$ cat src/rtl/box_draw_sched.sv
// Round-robin scheduler sharing one box-drawer datapath among NREQ sprite requesters.
// Steps the datapath row by row, one plot strobe per pixel, and pulses done to the winner.
// Optional job watchdog: define BOX_SCHED_WDOG_EN to abort jobs after WDOG_CYCLES busy cycles.
module box_draw_sched #(
  parameter int unsigned NREQ        = 3,
  parameter int unsigned WDOG_CYCLES = 8191
) (
  input  logic            clk,
  input  logic            reset,
  input  logic [NREQ-1:0] req,
  output logic [NREQ-1:0] grant,
  output logic [NREQ-1:0] done,
  output logic            busy,
  input  logic            x_done,
  input  logic            y_done,
  output logic            dp_reset,
  output logic            dp_set,
  output logic            dp_setx,
  output logic            dp_sety,
  output logic            dp_x_en,
  output logic            dp_y_en,
  output logic            dp_resetX,
  output logic            plot,
  output logic            err
);

  localparam int unsigned IDX_W = (NREQ > 1) ? $clog2(NREQ) : 1;
  localparam int unsigned CNT_W = 13;

  // Reject configurations the round-robin pointer or the 13-bit job counter cannot hold
  if (NREQ < 2 || NREQ > 8 || WDOG_CYCLES == 0 || WDOG_CYCLES > 8191) begin : g_param_check
    $error("box_draw_sched: NREQ or WDOG_CYCLES out of range");
  end

  typedef enum logic [2:0] {
    S_IDLE,
    S_LOAD,
    S_SETXY,
    S_PLOT,
    S_STEPX,
    S_NEXTROW,
    S_DONE
  } state_e;

  state_e             state_q, state_d;
  logic [IDX_W-1:0]   win_q, win_d;
  logic [IDX_W-1:0]   rr_q, rr_d;
  logic [IDX_W-1:0]   pick_c;
  logic               found_c;

  logic [NREQ-1:0]    grant_q, grant_d;
  logic [NREQ-1:0]    done_q, done_d;
  logic               busy_q, busy_d;
  logic               dp_reset_q, dp_reset_d;
  logic               dp_set_q, dp_set_d;
  logic               dp_setx_q, dp_setx_d;
  logic               dp_sety_q, dp_sety_d;
  logic               dp_x_en_q, dp_x_en_d;
  logic               dp_y_en_q, dp_y_en_d;
  logic               dp_resetx_q, dp_resetx_d;
  logic               plot_q, plot_d;

`ifdef BOX_SCHED_WDOG_EN
  logic [CNT_W-1:0]   cnt_q, cnt_d;
  logic               abort_c;
  logic               err_q, err_d;
`endif

  // First requester at or above the round-robin pointer, wrapping at NREQ
  always_comb begin
    int unsigned idx;
    found_c = 1'b0;
    pick_c  = '0;
    idx     = 0;
    for (int unsigned i = 0; i < NREQ; i++) begin
      idx = 32'(rr_q) + i;
      if (idx >= NREQ) idx = idx - NREQ;
      if (!found_c && req[IDX_W'(idx)]) begin
        found_c = 1'b1;
        pick_c  = IDX_W'(idx);
      end
    end
  end

  // Next state, winner/pointer bookkeeping and Moore outputs derived from the next state
  always_comb begin
    state_d = state_q;
    win_d   = win_q;
    rr_d    = rr_q;
`ifdef BOX_SCHED_WDOG_EN
    abort_c = 1'b0;
`endif
    unique case (state_q)
      S_IDLE: begin
        if (found_c) begin
          win_d   = pick_c;
          state_d = S_LOAD;
        end
      end
      S_LOAD:    state_d = S_SETXY;
      S_SETXY:   state_d = S_PLOT;
      S_PLOT: begin
        if (y_done)      state_d = S_DONE;
        else if (x_done) state_d = S_NEXTROW;
        else             state_d = S_STEPX;
      end
      S_STEPX:   state_d = S_SETXY;
      S_NEXTROW: state_d = S_SETXY;
      S_DONE: begin
        rr_d    = (32'(win_q) == NREQ - 1) ? '0 : win_q + IDX_W'(1);
        state_d = S_IDLE;
      end
      default:   state_d = S_IDLE;
    endcase
`ifdef BOX_SCHED_WDOG_EN
    // Job overran its cycle budget: force completion next cycle
    if (state_q != S_IDLE && state_q != S_DONE && cnt_q >= CNT_W'(WDOG_CYCLES - 1)) begin
      state_d = S_DONE;
      abort_c = 1'b1;
    end
`endif

    grant_d     = '0;
    done_d      = '0;
    busy_d      = (state_d != S_IDLE);
    dp_reset_d  = (state_d != S_IDLE) && (state_d != S_LOAD);
    dp_set_d    = (state_d == S_LOAD);
    dp_setx_d   = (state_d == S_SETXY);
    dp_sety_d   = (state_d == S_SETXY);
    dp_x_en_d   = (state_d == S_STEPX);
    dp_y_en_d   = (state_d == S_NEXTROW);
    dp_resetx_d = (state_d == S_NEXTROW);
    plot_d      = (state_d == S_PLOT);
    if (state_d != S_IDLE) grant_d[win_d] = 1'b1;
    if (state_d == S_DONE) done_d[win_d]  = 1'b1;
`ifdef BOX_SCHED_WDOG_EN
    err_d = abort_c;
`endif
  end

  // State, arbitration and output registers
  always_ff @(posedge clk or negedge reset) begin
    if (!reset) begin
      state_q     <= S_IDLE;
      win_q       <= '0;
      rr_q        <= '0;
      grant_q     <= '0;
      done_q      <= '0;
      busy_q      <= 1'b0;
      dp_reset_q  <= 1'b0;
      dp_set_q    <= 1'b0;
      dp_setx_q   <= 1'b0;
      dp_sety_q   <= 1'b0;
      dp_x_en_q   <= 1'b0;
      dp_y_en_q   <= 1'b0;
      dp_resetx_q <= 1'b0;
      plot_q      <= 1'b0;
    end else begin
      state_q     <= state_d;
      win_q       <= win_d;
      rr_q        <= rr_d;
      grant_q     <= grant_d;
      done_q      <= done_d;
      busy_q      <= busy_d;
      dp_reset_q  <= dp_reset_d;
      dp_set_q    <= dp_set_d;
      dp_setx_q   <= dp_setx_d;
      dp_sety_q   <= dp_sety_d;
      dp_x_en_q   <= dp_x_en_d;
      dp_y_en_q   <= dp_y_en_d;
      dp_resetx_q <= dp_resetx_d;
      plot_q      <= plot_d;
    end
  end

`ifdef BOX_SCHED_WDOG_EN
  // Saturating job cycle counter, zero during LOAD
  always_comb begin
    cnt_d = cnt_q;
    if (state_d == S_LOAD)                      cnt_d = '0;
    else if (state_q != S_IDLE && cnt_q != '1)  cnt_d = cnt_q + CNT_W'(1);
  end

  // Watchdog counter and abort flag registers
  always_ff @(posedge clk or negedge reset) begin
    if (!reset) begin
      cnt_q <= '0;
      err_q <= 1'b0;
    end else begin
      cnt_q <= cnt_d;
      err_q <= err_d;
    end
  end

  assign err = err_q;
`else
  assign err = 1'b0;
`endif

  assign grant     = grant_q;
  assign done      = done_q;
  assign busy      = busy_q;
  assign dp_reset  = dp_reset_q;
  assign dp_set    = dp_set_q;
  assign dp_setx   = dp_setx_q;
  assign dp_sety   = dp_sety_q;
  assign dp_x_en   = dp_x_en_q;
  assign dp_y_en   = dp_y_en_q;
  assign dp_resetX = dp_resetx_q;
  assign plot      = plot_q;

endmodule

$ cat config.mk
export PLATFORM = ihp-sg13g2
export DESIGN_NAME = box_draw_sched
export DESIGN_NICKNAME = d
export VERILOG_FILES = /design/src/rtl/box_draw_sched.sv
export SDC_FILE = /design/constraint.sdc
export NUM_CORES = 1
export LEC_CHECK = 0
export ABC_CLOCK_PERIOD_IN_PS = 1200
export BUFFER_PORTS_ARGS = -buffer_cell sg13g2_buf_2
export CAP_MARGIN = 10
export CORE_AREA = 18 18 81 84
export DETAILED_ROUTE_END_ITERATION = 8
export DIE_AREA = 0 0 99 102
export PLACE_DENSITY = 0.62
export RECOVER_POWER = 100
export SYNTH_ARGS = -nofsm -noshare
export SYNTH_HDL_FRONTEND = slang
export SYNTH_SLANG_ARGS = --single-unit
$ cat constraint.sdc
create_clock -name clk -period 1.2 [get_ports clk]
set_input_delay 0.24 -clock clk [delete_from_list [all_inputs] [get_ports clk]]
set_output_delay 0.24 -clock clk [all_outputs]
set_load 0.02 [all_outputs]
# Yosys cells after proc, flatten, opt, wreduce, memory -nomap -nowiden
# Cells that the tools add are included.
# totals
register_bits	20
input_bits	7
output_inout_bits	16
elab_cells	75
# classes
addsub	6
n_lt_le_gt_ge	8
n_eq_ne	14
n_mux	26
n_reduce_logical	9
# op_table
cell	count
$mux W2	10
$eq A3 B3 Y1 const B	6
$eq A3 B2 Y1 const B	4
$lt A2 B3 Y1 const B	4
$pmux W3 S4	1
$mux W3	3
$mux W1	8
$bmux W1 S2	3
$eq A3 B1 Y1 const B	2
$ge A3 B2 Y1 const B	2
$sub A2 B2 Y2 const B	3
$logic_and A1 B1 Y1	4
$add A2 B1 Y3 const B	1
$add A2 B2 Y3 const B	1
$logic_not A3 Y1	1
$ne A3 B1 Y1 const B	1
$reduce_bool A3 Y1	1
$reduce_or A3 Y1	1
$add A2 B1 Y2 const B	1
$demux W1 S2	1
$eq A2 B2 Y1 const B	1
$ge A2 B1 Y1 const B	1
$ge A2 B2 Y1 const B	1
$logic_not A1 Y1	2

# Logic depth before layout (Yosys ltp)
# Gate-level depths: netlist of the first run.
# logic_depth
word_depth	18
ltp_mapped	5

# Least setup slack after synthesis of the first run
# Ideal clock, no wire load.
# synth_timing
kind	reg2reg
start	register state_q[2]
end	register done_q[1], in the netlist done[1]
t_arrival_ps	807
t_required_ps	1062
setup_slack_ps	255
stages_incl_launch_ff	6
synth_period_minus_slack_ps	945
cell_sequence	dfrbpq_1 -> nor3_2 -> nand3_1 -> o21ai_1 -> inv_2 -> nor4_2
# synth_via
elab_chain_cells	7
elab_cells_between_ends	17
classes_between	order compare: 2; eq/ne: 6; mux: 6; reduce/logical: 3
# synth_rtl
item	line_no	text
start: declaration	45	state_e state_q, state_d;
start signal: assignment	159	state_q <= state_d;
$logic_not A3 Y1 *	93	unique case (state_q)
$mux W2 *	93	
net win_d[0]	46	logic [IDX_W-1:0] win_q, win_d;
$lt A2 B3 Y1 (not written as such) or $ge A2 B1 Y1 (tied branches)	135	if (state_d == S_DONE) done_d[win_d] = 1'b1;
$logic_and A1 B1 Y1 (not written as such)	135	
$mux W1 (not written as such)	135	
$demux W1 S2 *	135	
$mux W3 *	135	
net done_d[1]	52	logic [NREQ-1:0] done_q, done_d;
end signal: assignment	163	done_q <= done_d;
end: declaration	52	
# Mark *: on every way through the listed nets, which the timed path passes. The rest lies on a longest branch.
# A chain may end at the register's enable or synchronous reset.

# Worst setup path after layout of the first run
# layout_timing
start	register state_q[0]
end	register done_q[0], in the netlist done[0]
# The elaborated chain is that of the path after synthesis.

==> summary.txt, run 1 <==
Status
  – Outcome: complete, no violations

Clocking
  – Clock sink count: 20
  – CTS Buf Count: 5
  – Clock latency on the worst-skew pair: 0.19 ns
  – TritonCTS clock tree: built
  – Clk buf depth: 2
  – Hold-fix buffers, CTS: 0
  – CTS clk-pin slew, worst paths: 0.06 ns
  – H-tree lvl count: 2
  – CTS root buf: buf_2

Timing
  – Relative slew slack: 88.80%
  – Unrepaired setup endpoints after global routing: false
  – Hold slack: 0.1814 ns
  – Final setup viols: 0
  – Final hold vios: 0
  – Worst-Margin Slew: 0.2809 ns
  – Highest Clock Rate: around 960 MHz
  – Skew final: around 0.0051 ns
  – Count of pins over their slew limit: 0
  – Ratio of final minimum period to clock period: 86.95%
  – Setup ws final: roughly 0.16 ns
  – Final TNS setup: 0 ns
  – Max-fanout violation count: 0
  – Min Tclk post-route: 1.043 ns

Logic synthesis
  – Main synth FF type: dfrbpq_1
  – Syn. warnings: 1
  – Yosys cell types: 22
  – Register area share after synthesis: 67.08%
  – Syn nets: 79
  – Register bit total from synthesis: 20
  – Cell area after synthesis: 1461 um2
  – Gate Count Post-Synth: 72
  – Post-Syn Area per Cell: about 20 um2

Die
  – Initial core utilization: 36.43%
  – Tap cells: 0
  – Die span in x: 99 um
  – I/O pin count: 23
  – Std-Cell Core Area: 4010 um2
  – Die ar.: 10100 um2
  – Die height: a little over 100 um
  – Placement Rows: 17

Detailed routing
  – Via Count: roughly 570
  – Routed WL: 2334 um
  – DR WL/cell: 22.88 um
  – 1st-iter DRT viols: 31
  – Pre-antenna DRT Iters: 4
  – Vias per inst: 5.549
  – Antenna Violating Nets Remaining: 0
  – DRC: 0

Power and ir drop
  – VDD IR max: 3.982 mV
  – Power density over the cells: roughly 1200 nW/um2
  – Leak: 148.6 nW

Global route
  – Grt total ovfl: 0
  – Largest net degree at the start of global routing: 9
  – Initial antenna violation count: 0
  – Number of global-route vias before repair: 598
  – Global-route wire length before repair: 3844 um
  – GRT Util Overall: 3.744%

Placed design
  – Post-Place Worst Slack: 0.07202 ns
  – Port Buf Inserts: 21
  – GP Congestion: roughly 0.45
  – DP Cell Count: 95
  – Area post-placement: ~1700 um2
  – DPL Wire Length: 1862 um

Critical path
  – CP Launch Type: flip-flop
  – CP endpoint kind: flip-flop
  – Worst EP required: 1.26 ns
  – Buf/Inv on CP: 1
  – Top Family by Delay on Critical Path: simple AND/OR/NAND/NOR gates
  – Worst Setup Path Type: flip-flop to flip-flop
  – Worst-path cell chain: nor3_2 > nand2b_1 > nand2_1 > o21ai_1 > buf_1 > nor2_1
  – Crit-path slowest cell: dfrbpq_1
  – Max incr delay on CP: 0.23 ns
  – Worst Path Arrival: 1.11 ns
  – Largest fanout on the critical path: 7

Layout
  – Area growth from synthesis to layout: 16.15%
  – Layout cell share with drive strength beyond 1: between 10% and 20%
  – Most frequent cells in the layout: buf_1, dfrbpq_1, buf_2, inv_1, nor2_1
  – Final non-filler cell total: 102
  – Finished Cell Area: 1696 um2
  – Nets: between 100 and 150
  – Most common cell after layout, fill and taps aside: buf_1
  – Fillers: 263
  – Number of diodes: 0

Min path
  – Hold Path Class: input pin to flip-flop

Flow run
  – Max Cap Violations: 0
timing repair:
| action | CTS | global route |
|---|---|---|
| setup buffers | 0 | 2 |
| endpoints found under the setup margin | 0 | 1 |
| gates resized for setup | 0 | 0 |
flip-flops by register name (all words and copies together), names as in the netlist:
name,flops
dp_x_en,1
busy,1
plot,1
dp_sety,1
grant,3
dp_reset,1
dp_resetX,1
state_q,3
dp_set,1
rr_q,2
win_q,2
done,3
report_power, final:
group	internal, mW	switching [mW]	total [mW]
Sequential	1.23	0.0802	1.31
Clock	0.0828	0.130	0.213
Combinational	0.221	0.328	0.549
synth_stat cells (2+ instances only):
cell       n  share of area [%]
dfrbpq_1  20                 67
inv_1      7                2.6
nor2_1     6                3.0
a21oi_1    5                3.1
nor3_1     4                2.5
buf_1      3                1.5
nand2_1    3                1.5
nand2b_1   3                1.9
nor2b_1    3                1.9
o21ai_1    3                1.9
mux2_1     2                2.5
nand3_1    2                1.2
or3_1      2                1.7
final cells by class:
class | instances | area, um2 | share of cell area, %
clock buffer | 5 | 45.36 | 2.674
inverter | 8 | 45.36 | 2.674
multi-input combinational | 40 | 406.4 | 23.96
sequential | 20 | 979.8 | 57.75
tie | 1 | 7.258 | 0.4278
timing repair buffer | 28 | 212.3 | 12.51
cells by family (layout without fill, tap and decap cells):
group,count (synthesis),count (layout),share of synthesized area (%)
simple gates,28,28,18.76
flops,20,20,67.08
buf+inv,11,41,4.596
compound gates,10,10,6.581
mux,2,2,2.485
other cells,1,1,0.4969
layer usage:
| layer | track usage [%] | wire length [um] |
|---|---|---|
| Metal4 | 0 | 34 |
| Metal3 | 4.719 | 875 |
| Metal2 | 10.91 | 1424 |
| Metal5 | 0 | 0 |
through the flow:
step	util, %	power (mW)
detailed placement	41.54	1.914
CTS	42.67	2.126
global route	42.31	2.207
global placement	41.54	1.903
finish	42.31	2.075
floorplan	-	1.688
final timing paths:
path / cells after the start / from / slack (ns) / endpoint
worst max-delay path: 6 / state_q[0]$_DFF_PN0_ / 0.16 / done[0]$_DFF_PN0_
worst max register to register: 6 / state_q[0]$_DFF_PN0_ / 0.16 / done[0]$_DFF_PN0_
worst min-delay path: 2 / x_done / 0.18 / dp_x_en$_DFF_PN0_
max in group asynchronous: 2 / reset / 0.58 / dp_resetX$_DFF_PN0_
min in group asynchronous: 1 / reset / 0.32 / dp_reset$_DFF_PN0_
worst min register to register: 1 / rr_q[0]$_DFFE_PN0P_ / 0.35 / rr_q[0]$_DFFE_PN0P_
(Power assumes the default switching activity.)
==> inputs of run 2 (changes only) <==
- CTS_BUF_LIST: not set -> sg13g2_buf_16
==> run 2 against run 1 <==
Compared with the run above:
- die area did not move
- first-iteration DRC count fell by 16%
- hold slack improved by 0.058 ns
- clock skew fell by 0.0041 ns
- highest routed layer unchanged
==> summary.txt, run 2 (synthesis results as in run 1) <==
Placed design
  – DPL Wire Length: 1862 um (unchanged)
  – GP Congestion: 0.4510 (unchanged)
  – Port Buf Inserts: 21 (unchanged)
  – DP Cell Count: 95 (unchanged)
  – Post-Place Worst Slack: 0.07202 ns (unchanged)
  – Area post-placement: 1666 um2 (unchanged)

Critical path
  – R2R setup slack: 0.14 ns (-0.02 ns)
  – Worst EP required: 1.18 ns (-0.08 ns)
  – Largest fanout on the critical path: 6 (-1)
  – Worst Path Arrival: 1.04 ns (-0.07 ns)
  – Crit-path slowest cell: dfrbpq_1
  – Worst Setup Path Type: flip-flop to flip-flop
  – FF-to-FF End: done[1]$_DFF_PN0_
  – Buf/Inv on CP: 1 (unchanged)
  – Max incr delay on CP: 0.22 ns (about the same)
  – R2r startpoint: state_q[0]$_DFF_PN0_
  – Worst-path cell chain: nor3_2 > nand3_1 > o21ai_1 > inv_2 > nor4_1
  – CP endpoint kind: flip-flop
  – CP Launch Type: flip-flop
  – Top Family by Delay on Critical Path: simple AND/OR/NAND/NOR gates
  – R2R depth: 5 (-1)

Layout
  – Final non-filler cell total: 100 (-2.0%)
  – Finished Cell Area: 1853 um2 (+9.2%)
  – Most common cell after layout, fill and taps aside: buf_1
  – Area growth from synthesis to layout: 26.83%
  – Layout cell share with drive strength beyond 1: 13.00% (-0.73 points)
  – Most frequent cells in the layout: buf_1, dfrbpq_1, inv_1, nor2_1
  – Number of diodes: 0 (unchanged)
  – Nets: 109 (-1.8%)

Timing
  – Setup ws final: 0.1389 ns (-0.01767 ns)
  – Ratio of final minimum period to clock period: 88.42% (+1.5 points)
  – Skew final: 0.001057 ns (-0.004068 ns)
  – Final TNS setup: 0 ns (unchanged)
  – Worst-Margin Slew: 0.2870 ns (+0.006080 ns)
  – Unrepaired setup endpoints after global routing: false
  – Count of pins over their slew limit: 0 (unchanged)
  – Max-fanout violation count: 0 (unchanged)
  – Relative slew slack: 88.55% (-0.24 points)
  – Highest Clock Rate: 942.5 MHz (-1.7%)
  – Min Tclk post-route: 1.061 ns (+0.01767 ns)
  – Final hold vios: 0 (unchanged)
  – Final setup viols: 0 (unchanged)

Clocking
  – Hold-fix buffers, CTS: 0 (unchanged)
  – Clock latency on the worst-skew pair: 0.13 ns (-0.06 ns)
  – CTS Buf Count: 5 (unchanged)
  – Setup Fix Bufs, Post-CTS: 0 (unchanged)
  – TritonCTS clock tree: built
  – Post-cts sizing count: 0 (unchanged)
  – H-tree lvl count: 2 (unchanged)
  – Clock sink count: 20 (unchanged)
  – CTS clk-pin slew, worst paths: 0.02 ns (-0.04 ns)
  – CTS root buf: buf_16
  – Clk buf depth: 2 (unchanged)

Min path
  – Worst hold endpoint: dp_x_en$_DFF_PN0_
  – WHS Path Cells: 2 (unchanged)
  – Hold Path Class: input pin to flip-flop
  – Hold_sp: x_done

Power and ir drop
  – Total Power: 2.670 mW (+29%)
  – VDD IR max: 5.966 mV (+50%)
  – Leak: 145.6 nW (-2.0%)
  – Power density over the cells: 1441 nW/um2 (+18%)

Global route
  – Largest net degree at the start of global routing: 9 (unchanged)
  – Grt total ovfl: 0 (unchanged)
  – Global-route wire length before repair: 3902 um (+1.5%)
  – Number of global-route vias before repair: 597 (-0.17%)
  – Initial antenna violation count: 0 (unchanged)
  – GRT Util Overall: 3.723% (-0.021 points)

Die
  – Die span in x: 99 um (unchanged)
  – I/O pin count: 23 (unchanged)
  – Std-Cell Core Area: 4010 um2 (unchanged)
  – Tap cells: 0 (unchanged)
  – Die height: 102 um (unchanged)
  – Initial core utilization: 36.43% (unchanged)
  – Placement Rows: 17 (unchanged)
  – Die ar.: 10100 um2 (unchanged)

Detailed routing
  – Antenna Violating Nets Remaining: 0 (unchanged)
  – Routed WL: 2373 um (+1.7%)
  – Pre-antenna DRT Iters: 2 (-2)
  – Via Count: 552 (-2.5%)
  – 1st-iter DRT viols: 26 (-16%)
  – DR WL/cell: 23.73 um (+3.7%)
  – Vias per inst: 5.520 (-0.52%)
  – DRC: 0 (unchanged)

Status
  – Outcome: complete, no violations

Flow run
  – Max Cap Violations: 0 (unchanged)
## run 2: changes by cell type in the layout (fill, tap and decap cells not counted)
| cell | change |
|---|---|
| nor4_1 | +1 |
| buf_1 | -2 |
| nor4_2 | -1 |
| buf_16 | +5 |
| buf_2 | -5 |
## run 2: per-stage QoR
stage	utilization (%)	hold slack (ns)
6_report	46.20	0.2390
2_1_floorplan	-	0.2979
3_5_place_dp	41.54	0.3402
5_1_grt	46.20	0.2358
3_3_place_gp	41.54	0.3390
4_1_cts	47.19	0.2317
## run 2: worst max-delay path by stage
| stage | end | cells after the start | start |
|---|---|---|---|
| 6_report | done[1]$_DFF_PN0_ | 5 | state_q[0]$_DFF_PN0_ |
| 5_1_grt | done[1]$_DFF_PN0_ | 5 | state_q[0]$_DFF_PN0_ |
| 4_1_cts | done[2]$_DFF_PN0_ | 4 | state_q[0]$_DFF_PN0_ |
| 3_5_place_dp | done[2]$_DFF_PN0_ | 6 | req[0] |
| 3_3_place_gp | done[2]$_DFF_PN0_ | 6 | req[2] |
| 2_1_floorplan | done[1]$_DFF_PN0_ | 5 | state_q[2]$_DFF_PN0_ |
## run 2: layer usage
layer | share of wire (%) | up-vias | GRT usage (%) | wire length (um)
Metal1 | - | 309 | - | -
Metal2 | 63 | 241 | 10.95 | 1500
Metal3 | 36 | 2 | 4.608 | 858
Metal4 | 0.59 | 0 | 0 | 14
Metal5 | 0 | - | 0 | 0
## run 2: final cells by class
class,count,area [um2]
multi-input combinational,40,395.5
tie,1,7.258
timing repair buffer,26,197.8
clock buffer,5,226.8
sequential,20,979.8
fill,244,2157
inverter,8,45.36
## run 2: power breakdown
part / internal (mW) / total (mW) / switching [mW]
Sequential: 1.24 / 1.32 / 0.0827
Combinational: 0.212 / 0.537 / 0.325
Clock: 0.605 / 0.808 / 0.203
Total: 2.06 / 2.67 / 0.610
